The PDK used here is IHP SG13G2 with a modified .lib file: the timing, capacitance and power values were changed, while the .lef, .gds and wire RC files are unchanged. All results below are for the modified .lib, and differ from what the original PDK gives.

**src/rtl/c17_bist_pkg.sv**
```systemverilog
// Shared definitions for the c17 BIST initiator: FSM states, MISR and LFSR
// geometry, and the mapping of pattern/response bits to c17 pin names.
package c17_bist_pkg;

    typedef enum logic [1:0] {
        ST_IDLE  = 2'd0,
        ST_APPLY = 2'd1,
        ST_DRAIN = 2'd2,
        ST_DONE  = 2'd3
    } bist_state_e;

    localparam int              MISR_W    = 16;
    localparam logic [MISR_W-1:0] MISR_POLY = 16'h100B;

    localparam int LFSR_W      = 5;
    localparam int LFSR_TAP_HI = 4;
    localparam int LFSR_TAP_LO = 1;

    // Pattern bit positions on pat_o
    localparam int PAT_W  = 5;
    localparam int PIN_N1 = 4;
    localparam int PIN_N2 = 3;
    localparam int PIN_N3 = 2;
    localparam int PIN_N6 = 1;
    localparam int PIN_N7 = 0;

    // Response bit positions on rsp_i
    localparam int RSP_W   = 2;
    localparam int RSP_N22 = 1;
    localparam int RSP_N23 = 0;

    // Fibonacci step: shift left, feed back the XOR of the two taps.
    function automatic logic [LFSR_W-1:0] lfsr_next(input logic [LFSR_W-1:0] l);
        return {l[LFSR_W-2:0], l[LFSR_TAP_HI] ^ l[LFSR_TAP_LO]};
    endfunction

    // Place a generator word (MSB = N1 ... LSB = N7) onto the core pins.
    function automatic logic [PAT_W-1:0] to_pins(input logic [PAT_W-1:0] p);
        logic [PAT_W-1:0] o;
        o         = '0;
        o[PIN_N1] = p[4];
        o[PIN_N2] = p[3];
        o[PIN_N3] = p[2];
        o[PIN_N6] = p[1];
        o[PIN_N7] = p[0];
        return o;
    endfunction

endpackage

```
**src/rtl/c17_bist_misr.sv**
```systemverilog
// Multiple-input signature register with seed load and update enable.
// sig_next is exported so the caller can judge the final signature on the
// same edge that produces it.
module c17_bist_misr
    import c17_bist_pkg::*;
#(
    parameter int             W     = MISR_W,
    parameter int             DIN_W = RSP_W,
    parameter logic [W-1:0]   POLY  = MISR_POLY,
    parameter logic [W-1:0]   SEED  = '0
) (
    input  logic             clk,
    input  logic             rst,
    input  logic             load,
    input  logic             en,
    input  logic [DIN_W-1:0] din,
    output logic [W-1:0]     sig,
    output logic [W-1:0]     sig_next
);

    logic [W-1:0] step;

    // Next signature: load beats update, otherwise hold.
    always_comb begin
        step = {sig[W-2:0], 1'b0} ^ (sig[W-1] ? POLY : '0) ^ {{(W-DIN_W){1'b0}}, din};
        if (load) begin
            sig_next = SEED;
        end else if (en) begin
            sig_next = step;
        end else begin
            sig_next = sig;
        end
    end

    // Signature register.
    always_ff @(posedge clk) begin
        if (rst) begin
            sig <= SEED;
        end else begin
            sig <= sig_next;
        end
    end

endmodule

```
**src/rtl/c17_bist_ctrl.sv**
```systemverilog
// BIST initiator for the c17 core: generates counter or LFSR patterns,
// compacts responses into a MISR after the core latency, and compares the
// final signature against a golden value.
module c17_bist_ctrl
    import c17_bist_pkg::*;
#(
    parameter int          NUM_PATTERNS = 32,
    parameter int          CUT_LAT      = 0,
    parameter logic [15:0] MISR_SEED    = 16'h0000,
    parameter logic [4:0]  LFSR_SEED    = 5'h01,
    parameter logic [15:0] GOLDEN_SIG   = 16'h0000
) (
    input  logic        CK,
    input  logic        RST,
    input  logic        start,
    input  logic        mode,
    output logic [4:0]  pat_o,
    input  logic [1:0]  rsp_i,
    output logic        busy,
    output logic        done,
    output logic        pass,
    output logic [15:0] signature
);

    localparam int              IDX_W      = $clog2(NUM_PATTERNS + 1);
    localparam logic [IDX_W-1:0] IDX_LAST  = IDX_W'(NUM_PATTERNS - 1);
    localparam logic [1:0]      DRAIN_LAST = (CUT_LAT > 0) ? 2'(CUT_LAT - 1) : 2'd0;

    bist_state_e        state_q, state_d;
    logic [IDX_W-1:0]   idx_q;
    logic [4:0]         cnt_q;
    logic [LFSR_W-1:0]  lfsr_q;
    logic               mode_q;
    logic [1:0]         drain_q;
    logic               pass_q;
    logic               start_run;
    logic               in_apply;
    logic               vld_tap;
    logic [MISR_W-1:0]  misr_next;
    logic [PAT_W-1:0]   pat_cur;

    assign in_apply = (state_q == ST_APPLY);

    // Next-state logic; start_run marks an accepted start.
    always_comb begin
        state_d   = state_q;
        start_run = 1'b0;
        case (state_q)
            ST_IDLE, ST_DONE: begin
                if (start) begin
                    start_run = 1'b1;
                    state_d   = ST_APPLY;
                end
            end
            ST_APPLY: begin
                if (idx_q == IDX_LAST) begin
                    state_d = (CUT_LAT > 0) ? ST_DRAIN : ST_DONE;
                end
            end
            ST_DRAIN: begin
                if (drain_q == DRAIN_LAST) begin
                    state_d = ST_DONE;
                end
            end
            default: state_d = ST_IDLE;
        endcase
    end

    // State, generators, drain counter and registered pass flag. The
    // generators stop on the last pattern so DRAIN keeps showing it.
    always_ff @(posedge CK) begin
        if (RST) begin
            state_q <= ST_IDLE;
            idx_q   <= '0;
            cnt_q   <= '0;
            lfsr_q  <= LFSR_SEED;
            mode_q  <= 1'b0;
            drain_q <= '0;
            pass_q  <= 1'b0;
        end else begin
            state_q <= state_d;
            if (start_run) begin
                idx_q   <= '0;
                cnt_q   <= '0;
                lfsr_q  <= LFSR_SEED;
                mode_q  <= mode;
                drain_q <= '0;
                pass_q  <= 1'b0;
            end else begin
                if (in_apply && (idx_q != IDX_LAST)) begin
                    idx_q  <= idx_q + 1'b1;
                    cnt_q  <= cnt_q + 1'b1;
                    lfsr_q <= lfsr_next(lfsr_q);
                end
                if (state_q == ST_DRAIN) begin
                    drain_q <= drain_q + 1'b1;
                end
                if ((state_d == ST_DONE) && (state_q != ST_DONE)) begin
                    pass_q <= (misr_next == GOLDEN_SIG);
                end
            end
        end
    end

    // Response-valid qualification: tap 0 is the APPLY cycle itself, each
    // further tap delays it by one cycle to match the core latency.
    generate
        if (CUT_LAT == 0) begin : g_no_pipe
            assign vld_tap = in_apply;
        end else begin : g_pipe
            logic [CUT_LAT-1:0] vpipe_q;
            // Valid shift register, cleared on reset.
            always_ff @(posedge CK) begin
                if (RST) begin
                    vpipe_q <= '0;
                end else begin
                    vpipe_q[0] <= in_apply;
                    for (int i = 1; i < CUT_LAT; i++) begin
                        vpipe_q[i] <= vpipe_q[i-1];
                    end
                end
            end
            assign vld_tap = vpipe_q[CUT_LAT-1];
        end
    endgenerate

    c17_bist_misr #(
        .W     (MISR_W),
        .DIN_W (RSP_W),
        .POLY  (MISR_POLY),
        .SEED  (MISR_SEED)
    ) u_misr (
        .clk      (CK),
        .rst      (RST),
        .load     (start_run),
        .en       (vld_tap),
        .din      ({rsp_i[RSP_N22], rsp_i[RSP_N23]}),
        .sig      (signature),
        .sig_next (misr_next)
    );

    assign pat_cur = mode_q ? lfsr_q : cnt_q;
    assign busy    = (state_q == ST_APPLY) || (state_q == ST_DRAIN);
    assign done    = (state_q == ST_DONE);
    assign pass    = pass_q;
    assign pat_o   = busy ? to_pins(pat_cur) : '0;

endmodule
```
**config.mk**
```make
export PLATFORM = ihp-sg13g2
export DESIGN_NAME = c17_bist_ctrl
export DESIGN_NICKNAME = d
export VERILOG_FILES = /design/src/rtl/c17_bist_pkg.sv /design/src/rtl/c17_bist_misr.sv /design/src/rtl/c17_bist_ctrl.sv
export SDC_FILE = /design/constraint.sdc
export NUM_CORES = 1
export LEC_CHECK = 0
export ABC_CLOCK_PERIOD_IN_PS = 2200
export BUFFER_PORTS_ARGS = -buffer_cell sg13g2_buf_2
export CAP_MARGIN = 10
export CORE_MARGIN = 20
export CORE_UTILIZATION = 40
export DETAILED_ROUTE_END_ITERATION = 8
export GPL_ROUTABILITY_DRIVEN = 1
export LIB_FILES = /design/modified/sg13g2_stdcell_typ_1p20V_25C.lib
export SLEW_MARGIN = 20
export SYNTH_ARGS = -nofsm -noshare
export SYNTH_HDL_FRONTEND = slang
export SYNTH_SLANG_ARGS = --single-unit
```
**constraint.sdc**
```tcl
create_clock -name CK -period 2.2 [get_ports CK]
set_input_delay 0 -clock CK [delete_from_list [all_inputs] [get_ports CK]]
set_output_delay 0 -clock CK [all_outputs]
set_load 0.03 [all_outputs]
```
**ihp-sg13g2_excerpts/config.mk**
```make
# Excerpt of ihp-sg13g2/config.mk
# A value set with ?= is a default, which the design's own settings replace.
export DONT_USE_CELLS += \
sg13g2_lgcp_1 \
sg13g2_sighold \
sg13g2_slgcp_1 \
sg13g2_dfrbp_2
export IO_PLACER_V ?= Metal2
export IO_PLACER_H ?= Metal3
export CORE_MARGIN ?= 17.5
export PLACE_DENSITY ?= 0.65
export MIN_ROUTING_LAYER    ?= Metal2
export MAX_ROUTING_LAYER    ?= Metal5
```
**ihp-sg13g2_excerpts/tech.lef**
```lef
# Excerpt of ihp-sg13g2/lef/sg13g2_tech.lef
LAYER Metal1
  TYPE ROUTING ;
  DIRECTION HORIZONTAL ;
  PITCH 0.42 ;
  WIDTH 0.16 ;
END Metal1
LAYER Metal2
  TYPE ROUTING ;
  DIRECTION VERTICAL ;
  PITCH 0.48 ;
  WIDTH 0.20 ;
END Metal2
LAYER Metal3
  TYPE ROUTING ;
  DIRECTION HORIZONTAL ;
  PITCH 0.42 ;
  WIDTH 0.20 ;
END Metal3
LAYER Metal4
  TYPE ROUTING ;
  DIRECTION VERTICAL ;
  PITCH 0.48 ;
  WIDTH 0.20 ;
END Metal4
LAYER Metal5
  TYPE ROUTING ;
  DIRECTION HORIZONTAL ;
  PITCH 0.42 ;
  WIDTH 0.20 ;
END Metal5
# Excerpt of ihp-sg13g2/lef/sg13g2_stdcell.lef
SITE CoreSite
  CLASS CORE ;
  SIZE 0.48 BY 3.78 ;
END CoreSite
```
**ihp-sg13g2_excerpts/setRC.tcl**
```tcl
# Excerpt of ihp-sg13g2/setRC.tcl
# Resistance in kohm and capacitance in pF, per um of wire. Final timing uses extracted values instead.
set_layer_rc -layer Metal2 -resistance 2.53519E-03 -capacitance 1.69121E-04
set_layer_rc -layer Metal3 -resistance 1.54329E-03 -capacitance 1.82832E-04
set_layer_rc -layer Metal4 -resistance 6.31424E-04 -capacitance 1.66454E-04
set_layer_rc -layer Metal5 -resistance 6.84051E-04 -capacitance 8.57431E-05
set_wire_rc -signal -resistance 2.07259E-03 -capacitance 1.73072E-04
set_wire_rc -clock -resistance 2.48603E-03 -capacitance 1.44812E-04
```
**ihp-sg13g2_excerpts/modified/cells.lib**
```liberty
/* Modified .lib (not the original IHP SG13G2 values) */
/* An excerpt, not the whole library; the values are the modified ones that the flow read. It holds,
   for a selection of cell families, the type with the most total area after synthesis of run 1. It
   also covers part of the worst setup path after layout of run 1. Some of that path's arcs have
   their delay table, with only the index points near the path's slews and loads. The other tables
   are samples, cut to their first index points. Other cells, attributes and tables are omitted. */
/* /design/modified/sg13g2_stdcell_typ_1p20V_25C.lib (modified) */
library (sg13g2_stdcell_typ_1p20V_25C) {
  delay_model : table_lookup;
  capacitive_load_unit (1,pf);
  leakage_power_unit : "1pW";
  time_unit : "1ns";
  voltage_unit : "1V";
  nom_voltage : 1.2;
  power_lut_template (POWER_7x7ds1) {
    variable_1 : input_transition_time;
    variable_2 : total_output_net_capacitance;
  }
  lu_table_template (TIMING_DELAY_7x7ds1) {
    variable_1 : input_net_transition;
    variable_2 : total_output_net_capacitance;
  }
  power_lut_template (passive_POWER_7x1ds1) {
    variable_1 : input_transition_time;
  }
  cell (sg13g2_a21oi_1) {
    area : 9.072;
    cell_leakage_power : 100.74;
    pin (Y) {
      direction : "output";
      function : "!((A1*A2)+B1)";
      internal_power () {
        related_pin : "B1";
        rise_power (POWER_7x7ds1) {
          index_1 ("0.0186, 0.0966, 0.174");
          index_2 ("0.001, 0.0234, 0.039");
          values ( \
            "0.0024914, 0.00298849, 0.00294263", \
            "0.00242536, 0.00271201, 0.00276537", \
            "0.00259645, 0.00262697, 0.00269307" \
          );
        }
      }
    }
    pin (A1) {
      direction : "input";
      capacitance : 0.00406879;
      rise_capacitance : 0.00403099;
      fall_capacitance : 0.00410659;
    }
    pin (A2) {
      direction : "input";
      capacitance : 0.00411681;
      rise_capacitance : 0.00417936;
      fall_capacitance : 0.00405427;
    }
    pin (B1) {
      direction : "input";
      capacitance : 0.00388569;
      rise_capacitance : 0.00398088;
      fall_capacitance : 0.00379052;
    }
  }
  cell (sg13g2_a21oi_2) {
    area : 14.5152;
    pin (Y) {
      direction : "output";
      function : "!((A1*A2)+B1)";
      timing () {
        related_pin : "A2";
        timing_sense : negative_unate;
        timing_type : combinational;
        cell_rise (TIMING_DELAY_7x7ds1) {
          index_1 ("0.174, 0.3294");
          index_2 ("0.001, 0.0468");
          values ( \
            "0.136131, 0.355235", \
            "0.165662, 0.426038" \
          );
        }
      }
    }
    pin (A1) {
      direction : "input";
      capacitance : 0.0078476;
      rise_capacitance : 0.00777345;
      fall_capacitance : 0.00792175;
    }
    pin (A2) {
      direction : "input";
      capacitance : 0.00820838;
      rise_capacitance : 0.00833134;
      fall_capacitance : 0.00808542;
    }
    pin (B1) {
      direction : "input";
      capacitance : 0.00761415;
      rise_capacitance : 0.00780523;
      fall_capacitance : 0.00742306;
    }
  }
  cell (sg13g2_and2_1) {
    area : 9.072;
    cell_leakage_power : 140.362;
    pin (X) {
      direction : "output";
      function : "(A*B)";
    }
    pin (A) {
      direction : "input";
      capacitance : 0.00264426;
      rise_capacitance : 0.00264614;
      fall_capacitance : 0.00264237;
    }
    pin (B) {
      direction : "input";
      capacitance : 0.00263756;
      rise_capacitance : 0.00269308;
      fall_capacitance : 0.00258205;
    }
  }
  cell (sg13g2_and4_1) {
    area : 14.5152;
    pin (X) {
      direction : "output";
      function : "(A*B*C*D)";
      timing () {
        related_pin : "A";
        timing_sense : positive_unate;
        timing_type : combinational;
        cell_rise (TIMING_DELAY_7x7ds1) {
          index_1 ("0.0966, 0.174, 0.3294");
          index_2 ("0.001, 0.0234");
          values ( \
            "0.210036, 0.332023", \
            "0.2459, 0.369227", \
            "0.300048, 0.426314" \
          );
        }
      }
    }
    pin (A) {
      direction : "input";
      capacitance : 0.00246456;
      rise_capacitance : 0.00245066;
      fall_capacitance : 0.00247847;
    }
    pin (B) {
      direction : "input";
      capacitance : 0.00259562;
      rise_capacitance : 0.00263147;
      fall_capacitance : 0.00255976;
    }
    pin (C) {
      direction : "input";
      capacitance : 0.00259084;
      rise_capacitance : 0.00263637;
      fall_capacitance : 0.00254531;
    }
    pin (D) {
      direction : "input";
      capacitance : 0.00259912;
      rise_capacitance : 0.00265446;
      fall_capacitance : 0.00254376;
    }
  }
  cell (sg13g2_buf_1) {
    area : 7.2576;
    cell_leakage_power : 141.206;
    pin (X) {
      direction : "output";
      function : "A";
      timing () {
        related_pin : "A";
        timing_sense : positive_unate;
        timing_type : combinational;
        cell_rise (TIMING_DELAY_7x7ds1) {
          index_1 ("0.0186, 0.0966, 0.174");
          index_2 ("0.001, 0.0234, 0.039");
          values ( \
            "0.0596411, 0.138378, 0.190669", \
            "0.0995692, 0.179074, 0.23145", \
            "0.124546, 0.204935, 0.257212" \
          );
        }
      }
    }
    pin (A) {
      direction : "input";
      capacitance : 0.00251236;
      rise_capacitance : 0.00254493;
      fall_capacitance : 0.0024798;
    }
  }
  cell (sg13g2_dfrbpq_1) {
    area : 48.9888;
    cell_leakage_power : 571.778;
    pin (Q) {
      direction : "output";
      function : "IQ";
      timing () {
        related_pin : "CLK";
        timing_sense : non_unate;
        timing_type : rising_edge;
        cell_rise (TIMING_DELAY_7x7ds1) {
          index_1 ("0.0186, 0.0966");
          index_2 ("0.001, 0.0234, 0.039");
          values ( \
            "0.248536, 0.352274, 0.421146", \
            "0.308274, 0.412926, 0.481983" \
          );
        }
      }
    }
    pin (CLK) {
      direction : "input";
      capacitance : 0.00329592;
      rise_capacitance : 0.00353353;
      fall_capacitance : 0.00301871;
      internal_power () {
        rise_power (passive_POWER_7x1ds1) {
          index_1 ("0.0186, 0.0966");
          values ( \
            "0.0143608, 0.0138587" \
          );
        }
      }
    }
    pin (D) {
      direction : "input";
      capacitance : 0.00168935;
      rise_capacitance : 0.00167734;
      fall_capacitance : 0.00170137;
    }
    pin (RESET_B) {
      direction : "input";
      capacitance : 0.00605313;
      rise_capacitance : 0.00606494;
      fall_capacitance : 0.00604327;
    }
    ff (IQ,IQN) {
      clear : "RESET_B'";
      clocked_on : "CLK";
      next_state : "D";
    }
  }
  cell (sg13g2_inv_1) {
    area : 5.4432;
    cell_leakage_power : 75.6038;
    pin (Y) {
      direction : "output";
      function : "!(A)";
      timing () {
        related_pin : "A";
        timing_sense : negative_unate;
        timing_type : combinational;
        cell_rise (TIMING_DELAY_7x7ds1) {
          index_1 ("0.0186, 0.0966");
          index_2 ("0.001, 0.0234, 0.039");
          values ( \
            "0.0318753, 0.13159, 0.198612", \
            "0.0617418, 0.197437, 0.26713" \
          );
        }
      }
    }
    pin (A) {
      direction : "input";
      capacitance : 0.00324022;
      rise_capacitance : 0.0032987;
      fall_capacitance : 0.00318175;
    }
  }
  cell (sg13g2_mux2_1) {
    area : 18.144;
    cell_leakage_power : 337.484;
    pin (X) {
      direction : "output";
      function : "(!S*A0)+(S*A1)";
      timing () {
        related_pin : "A0";
        timing_sense : positive_unate;
        timing_type : combinational;
        cell_rise (TIMING_DELAY_7x7ds1) {
          index_1 ("0.0186, 0.0966");
          index_2 ("0.001, 0.0234");
          values ( \
            "0.0964255, 0.182619", \
            "0.13977, 0.226369" \
          );
        }
      }
    }
    pin (A0) {
      direction : "input";
      capacitance : 0.00316983;
      rise_capacitance : 0.00321823;
      fall_capacitance : 0.00312141;
    }
    pin (A1) {
      direction : "input";
      capacitance : 0.00328846;
      rise_capacitance : 0.00333667;
      fall_capacitance : 0.00324024;
    }
    pin (S) {
      direction : "input";
      capacitance : 0.00575735;
      rise_capacitance : 0.00581011;
      fall_capacitance : 0.00570459;
    }
  }
  cell (sg13g2_nand2_1) {
    area : 7.2576;
    cell_leakage_power : 147.055;
    pin (Y) {
      direction : "output";
      function : "!(A*B)";
      timing () {
        related_pin : "A";
        timing_sense : negative_unate;
        timing_type : combinational;
        cell_rise (TIMING_DELAY_7x7ds1) {
          index_1 ("0.0186, 0.0966");
          index_2 ("0.001, 0.0234, 0.039");
          values ( \
            "0.0336226, 0.128553, 0.192542", \
            "0.0646843, 0.191679, 0.257951" \
          );
        }
      }
      internal_power () {
        related_pin : "B";
        rise_power (POWER_7x7ds1) {
          index_1 ("0.0186, 0.0966, 0.174");
          index_2 ("0.001, 0.0234");
          values ( \
            "0.00189897, 0.0020426", \
            "0.00175046, 0.00191008", \
            "0.00186371, 0.00185004" \
          );
        }
      }
    }
    pin (A) {
      direction : "input";
      capacitance : 0.00268391;
      rise_capacitance : 0.00272271;
      fall_capacitance : 0.00264512;
    }
    pin (B) {
      direction : "input";
      capacitance : 0.00276965;
      rise_capacitance : 0.00287931;
      fall_capacitance : 0.00265999;
    }
  }
  cell (sg13g2_nor2_1) {
    area : 7.2576;
    cell_leakage_power : 78.7773;
    pin (Y) {
      direction : "output";
      function : "!(A+B)";
      timing () {
        related_pin : "A";
        timing_sense : negative_unate;
        timing_type : combinational;
        cell_rise (TIMING_DELAY_7x7ds1) {
          index_1 ("0.0186, 0.0966, 0.174");
          index_2 ("0.001, 0.0234");
          values ( \
            "0.0591465, 0.243813", \
            "0.0925109, 0.287696", \
            "0.11064, 0.325986" \
          );
        }
      }
    }
    pin (A) {
      direction : "input";
      capacitance : 0.0031319;
      rise_capacitance : 0.00310255;
      fall_capacitance : 0.00316126;
    }
    pin (B) {
      direction : "input";
      capacitance : 0.00300663;
      rise_capacitance : 0.00308255;
      fall_capacitance : 0.0029307;
    }
  }
  cell (sg13g2_o21ai_1) {
    area : 9.072;
    cell_leakage_power : 119.042;
    pin (Y) {
      direction : "output";
      function : "!((A1+A2)*B1)";
      timing () {
        related_pin : "A1";
        timing_sense : negative_unate;
        timing_type : combinational;
        cell_rise (TIMING_DELAY_7x7ds1) {
          index_1 ("0.0186, 0.0966");
          index_2 ("0.001, 0.0234, 0.039");
          values ( \
            "0.133683, 0.447254, 0.661968", \
            "0.190697, 0.512064, 0.727344" \
          );
        }
      }
    }
    pin (A1) {
      direction : "input";
      capacitance : 0.00455159;
      rise_capacitance : 0.00467664;
      fall_capacitance : 0.00442654;
    }
    pin (A2) {
      direction : "input";
      capacitance : 0.00450981;
      rise_capacitance : 0.00476218;
      fall_capacitance : 0.00425744;
    }
    pin (B1) {
      direction : "input";
      capacitance : 0.004333;
      rise_capacitance : 0.00445449;
      fall_capacitance : 0.00421151;
    }
  }
  cell (sg13g2_or2_1) {
    area : 9.072;
    cell_leakage_power : 102.257;
    pin (X) {
      direction : "output";
      function : "(A+B)";
      timing () {
        related_pin : "A";
        timing_sense : positive_unate;
        timing_type : combinational;
        cell_rise (TIMING_DELAY_7x7ds1) {
          index_1 ("0.0186, 0.0966, 0.174");
          index_2 ("0.001, 0.0234, 0.039");
          values ( \
            "0.0946961, 0.205533, 0.2785", \
            "0.157131, 0.268847, 0.341904", \
            "0.197395, 0.310572, 0.383559" \
          );
        }
      }
    }
    pin (A) {
      direction : "input";
      capacitance : 0.00343156;
      rise_capacitance : 0.00341843;
      fall_capacitance : 0.00344468;
    }
    pin (B) {
      direction : "input";
      capacitance : 0.003193;
      rise_capacitance : 0.00326505;
      fall_capacitance : 0.00312093;
    }
  }
  cell (sg13g2_tiehi) {
    area : 7.2576;
    cell_leakage_power : 74.3246;
    pin (L_HI) {
      direction : "output";
      function : "1";
    }
  }
  cell (sg13g2_xnor2_1) {
    area : 14.5152;
    pin (Y) {
      direction : "output";
      function : "!(A^B)";
      timing () {
        related_pin : "A";
        timing_sense : non_unate;
        timing_type : combinational;
        cell_fall (TIMING_DELAY_7x7ds1) {
          index_1 ("0.174, 0.3294, 0.6408");
          index_2 ("0.0234, 0.039, 0.0648");
          values ( \
            "0.341975, 0.451161, 0.625197", \
            "0.426929, 0.548606, 0.733326", \
            "0.56024, 0.708559, 0.920052" \
          );
        }
      }
    }
    pin (A) {
      direction : "input";
      capacitance : 0.00556557;
      rise_capacitance : 0.00559843;
      fall_capacitance : 0.00553271;
    }
    pin (B) {
      direction : "input";
      capacitance : 0.00503743;
      rise_capacitance : 0.00505851;
      fall_capacitance : 0.00501634;
    }
  }
  cell (sg13g2_xor2_1) {
    area : 14.5152;
    cell_leakage_power : 175.576;
    pin (X) {
      direction : "output";
      function : "(A^B)";
    }
    pin (A) {
      direction : "input";
      capacitance : 0.00568782;
      rise_capacitance : 0.00575551;
      fall_capacitance : 0.00562011;
    }
    pin (B) {
      direction : "input";
      capacitance : 0.00508425;
      rise_capacitance : 0.0051646;
      fall_capacitance : 0.00500391;
    }
  }
}
```
The following results are with the modified .lib, not the original.
# == After elaboration in Yosys (flattened, before gate mapping) ==
# Index checks and enable logic that the tools add are counted.
# word_totals
register_bits,38
# op_classes
n_addsub,3
n_eq_ne,7
muxes,11
bitwise,3
n_reduce_logical,8
# ops
op,count
$mux 16,2
$logic_not 16->1,1
$xor 16x16->16,1
$xor 16x2->16,1
$mux 13,1
$mux 5,2
$add 6x1->6 const B,1
$eq 2x2->1 const B,3
$eq 6x5->1 const B,1
$mux 2,3
$ne 6x5->1 const B,1
$pmux 2 s3,1
$add 5x1->5 const B,1
$logic_not 2->1,2
$reduce_or 2->1,2
$add 2x1->2 const B,1
$eq 2x1->1 const B,1
$logic_and 1x1->1,2
$mux 1,2
$ne 2x2->1 const B,1
$logic_or 1x1->1,1
$xor 1x1->1,1

# == Depth between registers and ports, before layout ==
# Gate-level depths: netlist of run 1.
# logic_depth
word_depth,6
mapped_depth,6
ltp_nobuf,5

# == Modules after synthesis ==
# A second synthesis of run 1 with hierarchy kept.
# unflattened
cells_unflattened,233
hier_area_um2,3866.5
# modules_own_cells
mod,n_inst,cells_each,area_each_um2
c17_bist_ctrl,1,131,2180.9
c17_bist_misr,1,102,1685.6

# == Worst setup path after synthesis of run 1 ==
# No wires, ideal clock.
# synth_timing
path_kind,register to register
startpoint,register state_q[1]
endpoint,register mode_q
arrival_time_ps,1896
t_required_ps,1975
setup_slack_ps,79
path_stages_with_launch,5
n_path_buf,0
period_less_slack_ps,2121
path_cell_list,dfrbpq_1 > xnor2_1 > inv_1 > o21ai_1 > a21oi_1
# synth_between
elab_chain_len,3
word_cells_on_any_way,4
classes_between,eq/ne: 1; mux: 1; reduce/logical: 2
# synth_lines
item,line_no,rtl
"start, declared",c17_bist_ctrl.sv:29,"bist_state_e state_q, state_d;"
"start signal, assigned",c17_bist_ctrl.sv:81,state_q <= state_d;
$eq 2x2->1 / $logic_not 2->1 (equally long branches),c17_bist_ctrl.sv:48,case (state_q)
$reduce_or 2->1 *,c17_bist_ctrl.sv:48,
$mux 1 *,c17_bist_ctrl.sv:48,
"end signal, assigned",c17_bist_ctrl.sv:86,mode_q <= mode;
"end, declared",c17_bist_ctrl.sv:33,logic mode_q;
# Every way passes the cells marked *; elsewhere a longest branch is shown, timed or not.
# A chain may end at the register's enable or synchronous reset.

# == Worst setup path after layout of run 1 ==
# layout_timing
startpoint,register state_q[0]
endpoint,register pass_q (netlist: pass)
# layout_between
elab_chain_len,5
word_cells_on_any_way,17
classes_between,eq/ne: 5; mux: 7; reduce/logical: 5
# layout_lines
item,line_no,rtl
$eq 2x2->1 / $logic_not 2->1 (equally long branches),c17_bist_ctrl.sv:48,
$reduce_or 2->1,c17_bist_ctrl.sv:48,
$mux 1 / $pmux 2 s3 (equally long branches),c17_bist_ctrl.sv:48,
$mux 16 / $eq 2x2->1 (equally long branches),"c17_bist_misr.sv:26, c17_bist_ctrl.sv:98",
$logic_not 16->1 / $logic_and 1x1->1 (equally long branches),"c17_bist_ctrl.sv:99, c17_bist_ctrl.sv:98",
"end signal, assigned",c17_bist_ctrl.sv:99,pass_q <= (misr_next == GOLDEN_SIG);
"end, declared",c17_bist_ctrl.sv:35,logic pass_q;
# Several ways; a longest one is shown, not always the timed one.

# == Use of the excerpt's cells after synthesis of run 1 ==
# synth_cell_usage
cell,count,total_area_um2
dfrbpq_1,38,1861.6
nand2_1,39,283.0
a21oi_1,27,244.9
xor2_1,12,174.2
nor2_1,21,152.4
xnor2_1,6,87.1
and2_1,7,63.5
and4_1,3,43.5
buf_1,6,43.5
mux2_1,2,36.3
a21oi_2,2,29.0
o21ai_1,3,27.2
or2_1,2,18.1
inv_1,3,16.3
tiehi,1,7.3
other types (9),40,388.1
all cells,212,3476.2

# == Slew, load and delay along the final worst setup path of run 1 ==
# With extracted wires. A load is pins plus wire; the timer also models wire resistance, so a delay can differ from the table's value at that load.
# layout_path_start
path_kind,register to register
launch_clk_at_ns,0.2831
# layout_arcs
cell,pins,edges,wire_delay_in_ns,input_slew_ns,load_cap_pF,arc_delay_ns
dfrbpq_1,CLK to Q,rise to rise,0.0000,0.0528,0.0348,0.4292
xnor2_1,A to Y,rise to fall,0.0006,0.2330,0.0250,0.3856
a21oi_2,A2 to Y,fall to rise,0.0002,0.2853,0.0235,0.2795
and4_1,A to X,rise to rise,0.0004,0.2067,0.0051,0.2798
and4_1,C to X,rise to rise,0.0000,0.0733,0.0042,0.2447
mux2_1,A0 to X,rise to rise,0.0000,0.0672,0.0024,0.1287
# layout_capture
arrival_time_ns,2.0318
t_required_ns,2.3039
setup_slack_ns,0.2720

The following results are with the modified .lib, not the original.
==> run summary, run 1 <==
drt pass-1 iters = 4
reg2reg end = pass
final instance area = 4240 sq um
CP arrival = 2.03 ns
# setup viols final = 0
CTS tree = done
area grow syn2layout = 22.0%
status = completed
WS Path Type = register to register
Final Max Tran Viols = 0
DR iter-0 viols = 49
row count = 23
worst slew pin tran = 0.396 ns
Setup Buffers After CTS = 0
Detailed Place HPWL = 4.68 mm
Max Cap Violations = 0
H-tree levels = 3
# clock sinks = 38
IO Pins = 30
Most Frequent Cell on Critical Path = and4_1
Metal3 Wirelength = 2.75 mm
CP bufs+invs = 0
WP data required = 2.30 ns
drt via density = 5.23
Synth area leader = dfrbpq_1
share of layout cells above drive strength 1 = 0.133
FILL cells = 471
Max IR drop VDD = 0.00573 V
placed cells = 287
Reg clk slew, reported paths = 0.05 ns
share of the synthesized area in the top cell type = 0.536
drt total wl = 6.01 mm
yosys synthesis warning count = 1
vias in the first global route = 1671
CTS Root Cell = buf_4
first-pass GRT wire length = 9.76 mm
max-fanout violation count = 0
worst-skew pair later-pin latency = 0.28 ns
Tmin final = 1.93 ns
Post-Syn Area = 3480 sq um
Starting Density = 0.432
Pleak = 317 nW
routed vias = 1570
total gr overflow = 0
final-report hold violation count = 0
antenna cell count = 0
total global-route track usage = 0.0499
Metal2 WL = 3.18 mm
largest net degree at the start of global routing = 9
cts bufs inserted = 9
r2r startpoint = state_q[0]
CP Launch Type = register
CP max stage delay = 0.43 ns
remaining antenna violation count = 0
die height = 133 um
Setup Skew = 0.00605 ns
max_slew headroom = 0.842
Post-Syn Instances = 212
Power Density = 386 nW/um^2
Finished Layout Cells = 300
largest cells by area after synthesis = dfrbpq_1 (54%), nand2_1 (8.1%), a21oi_1 (7.0%)
Mean Syn Cell Area = 16.4 sq um
FF-to-FF setup slack = 0.27 ns
DIE AREA = 17700 sq um
Std-Cell Core Area = 8050 sq um
Cell Area, Placed = 4070 sq um
critical path endpoint category = register
hold depth = 3
nets@finish = 306
max layer used = Metal4
Fin Setup TNS = 0 ns
min-delay src = start
initial antenna violation count = 0
wire length per cell = 20.0 um
crit-path cells = xnor2_1 -> a21oi_2 -> and4_1 -> and4_1 -> mux2_1
commonest non-fill, non-tap cells in the layout = nand2_1 (39), dfrbpq_1 (38), tiehi (38), buf_2 (29), a21oi_1 (27)
most common cell after layout, fill and taps aside = nand2_1
DRC = 0
CP Max Fanout = 8
chip width = 133 um
path depth of the worst reg2reg path = 5
RSZ-0062 raised after global routing = false
Max Buffers Root-to-Sink = 2
Crit path max-delay family = simple AND/OR/NAND/NOR gates
Fmax = 519 MHz
hold endpoint = mode_q
sequential area share after synthesis = 0.536
fin crit share = 0.876
number of well taps = 0
Port Buffers = 29
Yosys cell types = 24
GPL Wtd Cong = 0.502
flops & latches, synth = 38
CP max-delay cell = dfrbpq_1
class of the worst hold path = input pin to register
WL Metal4 = 85 um
metal layers:
metal   vias up  global-route usage
Metal1      868                   -
Metal4        0                   0
Metal5        -                   0
Metal2      686               0.126
Metal3       16              0.0796
worst max-delay path by stage:
stage,start,end,cells after the start
global placement,state_q[0],pass,5
floorplan,state_q[1],mode_q,4
detailed placement,state_q[0],pass,5
global route,state_q[0],pass,5
finish,state_q[0],pass,5
CTS,state_q[0],pass,5
final cells by class:
type / count / area (sq um) / area share
clock buffers: 9 / 131 / 0.0308
clock inverters: 2 / 10.9 / 0.00257
inverters: 3 / 16.3 / 0.00385
multi-input cells: 160 / 1510 / 0.356
flip-flops and latches: 38 / 1860 / 0.439
tie cells: 38 / 276 / 0.0650
repair buffers: 50 / 434 / 0.102
state kept, by name, indices dropped and copies added (netlist names):
register,flops
u_misr.sig,16
idx_q,6
cnt_q,5
lfsr_q,5
drain_q,2
state_q,2
mode_q,1
pass,1
power breakdown:
| group | switching, mW | internal, mW |
|---|---|---|
| clock | 0.170 | 0.149 |
| combinational | 0.0532 | 0.0334 |
| sequential | 0.00857 | 1.22 |
| total | 0.232 | 1.41 |
worst min-delay path, cell delays in order:
cell and delay, ns:
buf_2 0.11, nand3_1 0.09, a21oi_1 0.10
synth_stat cells, drive strengths merged:
cell / instances
a21o: 2
and4: 3
nand2: 39
nor4: 3
a22oi: 5
or2: 2
nor3: 4
nand4: 2
mux2: 2
tiehi: 1
and2: 7
nor2b: 4
xnor2: 6
nand2b: 12
o21ai: 3
nand3: 4
buf: 10
xor2: 12
a21oi: 29
nor2: 21
inv: 3
dfrbpq: 38
metrics by stage:
stage / hold WS [ns] / total power [mW] / setup slack (ns) / util
after floorplan: 0.0846 / 1.31 / 0.0789 / -
after global placement: 0.287 / 1.33 / 0.353 / 0.505
after detailed placement: 0.285 / 1.33 / 0.304 / 0.505
after CTS: 0.00131 / 1.65 / 0.263 / 0.524
after global routing: 0.0765 / 1.69 / 0.143 / 0.526
final: 0.0769 / 1.64 / 0.272 / 0.526
cells by family (layout without fill, tap and decap cells):
family	count (synthesis)	in the layout	synth area share
AO/OA/AOI/OAI	39	39	0.110
flip-flops	38	38	0.536
AND/OR/NAND/NOR	101	101	0.240
multiplexers	2	2	0.0104
XOR/XNOR	18	18	0.0752
buffers and inverters	13	64	0.0277
other	1	38	0.00209
what timing repair did:
action / CTS / global route
hold endpoints to repair: 5 / 1
gates resized for setup: 0 / 0
hold buffers: 1 / 1
(Power assumes the default switching activity.)
==> inputs of run 2 (changes only) <==
--- a/config.mk
+++ b/config.mk
@@ -9,10 +9,11 @@
 export BUFFER_PORTS_ARGS = -buffer_cell sg13g2_buf_2
 export CAP_MARGIN = 10
 export CORE_MARGIN = 20
-export CORE_UTILIZATION = 40
+export CORE_UTILIZATION = 56
 export DETAILED_ROUTE_END_ITERATION = 8
 export GPL_ROUTABILITY_DRIVEN = 1
 export LIB_FILES = /design/modified/sg13g2_stdcell_typ_1p20V_25C.lib
+export PLACE_DENSITY = 0.8
 export SLEW_MARGIN = 20
 export SYNTH_ARGS = -nofsm -noshare
 export SYNTH_HDL_FRONTEND = slang
The following results are with the modified .lib, not the original.
==> run 2 against run 1 <==
Effect of this change:
- cell area fell by 0.73%
- largest power group unchanged
- power fell by 0.16%
- setup slack improved by 0.044 ns
- register-to-register slack improved by 0.04 ns
- sequential share of layout area rose by 0.32 points
- via count rose by 0.13%
- clock skew rose by 0.00067 ns
- cell count fell by 1.0%
- sequential cell count did not move
- sequential power barely moved
- global-route usage rose by 1.2 points
- core utilization rose by 19 points
==> run summary, run 2 (synthesized netlist as in run 1, its figures left out) <==
status = completed
Fin Setup TNS = 0 ns (unchanged)
DR iter-0 viols = 63 (+29%)
CTS tree = done
die height = 119 um (-11%)
commonest non-fill, non-tap cells in the layout = nand2_1 (39), dfrbpq_1 (38), tiehi (38), buf_2 (29), a21oi_1 (27)
Port Buffers = 29 (unchanged)
max-fanout violation count = 0 (unchanged)
drt total wl = 5.82 mm (-3.1%)
total global-route track usage = 0.0619 (+0.0120)
crit-path cells = and4_1 -> a21oi_2 -> buf_1 -> buf_1 -> nand2b_1 -> a21oi_1
worst-skew pair later-pin latency = 0.29 ns (about the same)
Comb pwr share = 0.051 (-0.002)
chip width = 119 um (-11%)
DIE AREA = 14100 sq um (-20%)
final core utilization = 0.712 (+0.185)
nets@finish = 303 (-0.98%)
final setup margin = 0.316 ns (+0.0437 ns)
Max Cap Violations = 0 (unchanged)
WP data required = 2.25 ns (-0.05 ns)
Pwr Total = 1.64 mW (-0.16%)
most common cell after layout, fill and taps aside = nand2_1
Fmax = 531 MHz (+2.3%)
WS Path Type = register to register
Clock Power Share = 0.196 (about the same)
hold depth = 3 (unchanged)
class of the worst hold path = input pin to register
max reg flops = 16 (unchanged)
Power Density = 388 nW/um^2 (+0.57%)
CP max stage delay = 0.37 ns (-0.06 ns)
worst slew pin tran = 0.309 ns (-0.0874 ns)
Detailed Place HPWL = 4.57 mm (-2.2%)
FILL cells = 275 (-42%)
CP Launch Point = idx_q[1]
Std-Cell Core Area = 5910 sq um (-27%)
first-pass GRT wire length = 9.55 mm (-2.1%)
wire length per cell = 19.6 um (-2.2%)
Setup Skew = 0.00673 ns (+0.000673 ns)
total gr overflow = 0 (unchanged)
r2r startpoint = idx_q[1]
critical path endpoint category = register
Tmin final = 1.88 ns (-0.0437 ns)
CP Max Fanout = 8 (unchanged)
Reg with most FFs = u_misr.sig
post-cts hold buffer count = 1 (unchanged)
final-report hold violation count = 0 (unchanged)
CTS Root Cell = buf_4
CP max-delay cell = dfrbpq_1
row count = 20 (-13%)
DRC = 0 (unchanged)
pre-CTS WS = 0.327 ns (+0.0230 ns)
area grow syn2layout = 21.1%
Pleak = 158 nW (-50%)
drt pass-1 iters = 4 (unchanged)
largest net degree at the start of global routing = 9 (unchanged)
FF-to-FF setup slack = 0.32 ns (+0.04 ns)
max_slew headroom = 0.877 (+0.0348)
Pint = 1.40 mW (-0.12%)
Reg clk slew, reported paths = 0.05 ns (about the same)
vias in the first global route = 1562 (-6.5%)
cts bufs inserted = 9 (unchanged)
initial antenna violation count = 0 (unchanged)
IO Pins = 30 (unchanged)
reg2reg end = lfsr_q[3]
Flop pwr share = 0.753 (about the same)
routed vias = 1572 (+0.13%)
Final Max Tran Viols = 0 (unchanged)
Setup Buffers After CTS = 0 (unchanged)
path depth of the worst reg2reg path = 6 (+1)
hold endpoint = mode_q
drt via density = 5.29 (+1.1%)
Sw Share = 0.142 (-0.000221)
RSZ-0062 raised after global routing = false
share of layout cells above drive strength 1 = 0.135 (+0.00135)
min-delay src = mode
H-tree levels = 3 (unchanged)
antenna cell count = 0 (unchanged)
CP Launch Type = register
fin crit share = 0.856 (-0.0199)
Most Frequent Cell on Critical Path = buf_1
Max Buffers Root-to-Sink = 2 (unchanged)
Sw Pwr = 0.231 mW (-0.31%)
Starting Density = 0.588 (+0.156)
top flop regs = u_misr.sig: 16 flops, idx_q: 6 flops
# setup viols final = 0 (unchanged)
Post-CTS Resized = 0 (unchanged)
# clock sinks = 38 (unchanged)
GPL Wtd Cong = 0.519 (+3.3%)
remaining antenna violation count = 0 (unchanged)
Max IR drop VDD = 0.00599 V (+4.5%)
CP arrival = 1.93 ns (-0.10 ns)
number of well taps = 0 (unchanged)
[run 2: power groups by stage]
stage	sequential [mW]	clock (mW)	combinational [mW]
4_1_cts	1.23	0.328	0.0836
3_3_place_gp	1.25	0	0.0813
6_report	1.23	0.320	0.0840
2_1_floorplan	1.25	0	0.0598
3_5_place_dp	1.25	0	0.0823
5_1_grt	1.23	0.355	0.0935
[run 2: worst max-delay path, delay by kind of cell (launching register included)]
family,cells,cell delay [ns]
and+or+nand+nor,2,0.51
DFF,1,0.37
AOI/OAI and AO/OA,2,0.39
buffers and inverters,2,0.38
[run 2: layer usage]
| metal | global-route usage | wire length, um | share of wire |
|---|---|---|---|
| Metal3 | 0.0857 | 2310 | 0.40 |
| Metal2 | 0.173 | 3310 | 0.57 |
| Metal5 | 0 | 0 | 0 |
| Metal4 | 0 | 200 | 0.034 |
[run 2: worst max path at each step]
stage	depth (start not counted)	to
final	6	lfsr_q[3]
after CTS	6	lfsr_q[3]
after global placement	6	lfsr_q[1]
after floorplan	4	mode_q
after detailed placement	6	lfsr_q[3]
after global routing	6	mode_q
[run 2: per-stage QoR]
stage	hold WS (ns)	area, sq um	std cells
floorplan	0.0846	3740	249
global placement	0.281	4050	285
detailed placement	0.296	4050	285
CTS	0.00289	4210	297
global route	0.0205	4210	297
finish	0.0109	4210	297
[run 2: final cells by class]
class	count	area (sq um)	share of cell area
flip-flops and latches	38	1860	0.442
multi-input cells	160	1510	0.359
repair buffers	47	403	0.0957
tie cells	38	276	0.0655
clock buffers	9	131	0.0310
inverters	3	16.3	0.00388
clock inverters	2	10.9	0.00259
==> inputs of run 3 (changes only) <==
--- a/config.mk
+++ b/config.mk
@@ -14,6 +14,7 @@
 export GPL_ROUTABILITY_DRIVEN = 1
 export LIB_FILES = /design/modified/sg13g2_stdcell_typ_1p20V_25C.lib
 export PLACE_DENSITY = 0.8
+export SETUP_SLACK_MARGIN = 0.1
 export SLEW_MARGIN = 20
 export SYNTH_ARGS = -nofsm -noshare
 export SYNTH_HDL_FRONTEND = slang
==> constraint.sdc (replaced) <==
create_clock -name CK -period 2.2 [get_ports CK]
set_input_delay 0 -clock CK [delete_from_list [all_inputs] [get_ports CK]]
set_output_delay 0 -clock CK [all_outputs]
set_load 0.1 [all_outputs]
The following results are with the modified .lib, not the original.
==> run 3 against run 2 <==
Effect of this change:
- sequential share of layout area decreased by 0.46 points
- largest power group unchanged
- register-to-register slack worse by 0.06 ns
- maximum frequency fell by 3.0%
- core utilization is 0.95 points higher
- cell count grew 1.7%
- largest cell class unchanged
- global-route usage up 0.34 points
- clock power rose by 13%
- highest routed layer unchanged
- first-iteration DRC count is 22% lower
- die area is the same
==> run summary, run 3 (synthesized netlist as in run 1, its figures left out) <==
status = completed
first-pass GRT wire length = 10.2 mm (+6.4%)
most common cell after layout, fill and taps aside = nand2_1
number of well taps = 0 (unchanged)
Worst path depth = 6 (unchanged)
wire length per cell = 20.2 um (+3.2%)
share of layout cells above drive strength 1 = 0.146 (+0.0110)
CP Launch Point = state_q[0]
Max IR drop VDD = 0.00457 V (-24%)
initial antenna violation count = 0 (unchanged)
Reg with most FFs = u_misr.sig
WS Path Type = register to register
Power Density = 397 nW/um^2 (+2.2%)
final-report hold violation count = 0 (unchanged)
Starting Density = 0.588 (unchanged)
Fin Setup TNS = 0 ns (unchanged)
WL Metal4 = 53 um (-74%)
drt total wl = 6.11 mm (+5.0%)
Flop pwr share = 0.727 (-0.026)
CP max stage delay = 0.37 ns (about the same)
worst-skew pair later-pin latency = 0.30 ns (about the same)
commonest non-fill, non-tap cells in the layout = nand2_1 (39), tiehi (38), dfrbpq_1 (35), buf_2 (29), a21oi_1 (27)
max reg flops = 16 (unchanged)
class of the worst hold path = input pin to register
drt via density = 5.19 (-2.0%)
CP arrival = 2.04 ns (+0.11 ns)
fin crit share = 0.883 (+0.0265)
Setup Buffers After CTS = 0 (unchanged)
Sw Share = 0.156 (+0.0143)
DRC = 0 (unchanged)
remaining antenna violation count = 0 (unchanged)
Max Cap Violations = 0 (unchanged)
Final Max Tran Viols = 0 (unchanged)
r2r startpoint = state_q[0]
DIE AREA = 14100 sq um (unchanged)
Reg clk slew, reported paths = 0.06 ns (about the same)
path depth of the worst reg2reg path = 6 (unchanged)
FF-to-FF setup slack = 0.26 ns (-0.06 ns)
Std-Cell Core Area = 5910 sq um (unchanged)
GPL Wtd Cong = 0.487 (-6.1%)
max-fanout violation count = 0 (unchanged)
# setup viols final = 0 (unchanged)
row count = 20 (unchanged)
CTS Root Cell = buf_4
reg2reg end = cnt_q[1]
max_slew headroom = 0.870 (-0.00663)
IO Pins = 30 (unchanged)
worst slew pin tran = 0.325 ns (+0.0166 ns)
cts bufs inserted = 9 (unchanged)
final core utilization = 0.721 (+0.00951)
largest net degree at the start of global routing = 9 (unchanged)
Pint = 1.43 mW (+1.8%)
post-cts hold buffer count = 2 (+1)
Metal2 WL = 3.50 mm (+5.8%)
DR iter-0 viols = 49 (-22%)
CP bufs+invs = 1 (-1)
Detailed Place HPWL = 4.61 mm (+0.83%)
Crit path max-delay family = simple AND/OR/NAND/NOR gates
total gr overflow = 0 (unchanged)
FILL cells = 292 (+6.2%)
Pleak = 147 nW (-7.0%)
Port Buffers = 29 (unchanged)
Max Buffers Root-to-Sink = 2 (unchanged)
total global-route track usage = 0.0653 (+0.00344)
CP Max Fanout = 8 (unchanged)
Comb pwr share = 0.059 (+0.008)
CTS tree = done
area grow syn2layout = 22.7%
CP Capture Point = cnt_q[1]
top flop regs = u_misr.sig: 16 flops, idx_q: 6 flops
CP Launch Type = register
die height = 119 um (unchanged)
Sw Pwr = 0.264 mW (+14%)
crit-path cells = nand2b_1 -> a21oi_2 -> buf_1 -> nand2_1 -> xor2_1 -> nor2_1
Post-CTS Resized = 0 (unchanged)
nets@finish = 303 (unchanged)
drt pass-1 iters = 4 (unchanged)
vias in the first global route = 1645 (+5.3%)
Fmax = 515 MHz (-3.0%)
# clock sinks = 38 (unchanged)
WP data required = 2.29 ns (+0.04 ns)
Tmin final = 1.94 ns (+0.0584 ns)
routed vias = 1567 (-0.32%)
Metal3 Wirelength = 2.56 mm (+11%)
CP max-delay cell = dfrbpq_2
RSZ-0062 raised after global routing = false
critical path endpoint category = register
Setup Skew = 0.00721 ns (+0.000488 ns)
antenna cell count = 0 (unchanged)
chip width = 119 um (unchanged)
H-tree levels = 3 (unchanged)
Clock Power Share = 0.214 (+0.018)
run 3: layout make-up:
cell class	instances	area, sq um	area share
Tie cell	38	276	0.0647
Clock buffer	14	167	0.0391
Multi-Input combinational cell	160	1510	0.354
Clock inverter	2	10.9	0.00255
Timing Repair Buffer	47	412	0.0966
Inverter	3	21.8	0.00510
Sequential cell	38	1870	0.438
run 3: power groups by stage:
stage	Clock, mW	Sequential (mW)	Combinational [mW]
floorplan	0	1.26	0.0671
global placement	0	1.25	0.0951
detailed placement	0	1.25	0.0963
CTS	0.366	1.23	0.0992
global route	0.390	1.23	0.109
finish	0.362	1.23	0.100
run 3: how the worst min path moves through the flow:
stage                      from          to  cells past startpoint
final                     start      mode_q                      3
after global routing      start      mode_q                      3
after CTS                 start      mode_q                      3
after detailed placement   mode      mode_q                      3
after global placement     mode      mode_q                      3
after floorplan             RST  state_q[0]                      1
run 3: per-layer routing:
metal | track usage | share of wire | vias to the layer above
Metal3 | 0.0977 | 0.42 | 14
Metal2 | 0.173 | 0.57 | 680
Metal5 | 0 | 0 | -
Metal4 | 0 | 0.0087 | 0
Metal1 | - | - | 873
run 3: stage by stage:
stage	hold WS, ns	instance area, sq um	worst slack [ns]	power [mW]	std cells
after floorplan	0.0846	3760	0.119	1.32	249
after CTS	0.0321	4270	0.263	1.70	302
final	0.0379	4270	0.257	1.69	302
after global routing	0.0461	4270	0.116	1.73	302
after global placement	0.289	4060	0.403	1.35	284
after detailed placement	0.295	4060	0.300	1.35	284
run 3: worst register-to-register path, stage by stage (launching register included):
cell	delay [ns]
dfrbpq_2	0.37
nand2b_1	0.32
a21oi_2	0.37
buf_1	0.25
nand2_1	0.13
xor2_1	0.19
nor2_1	0.10
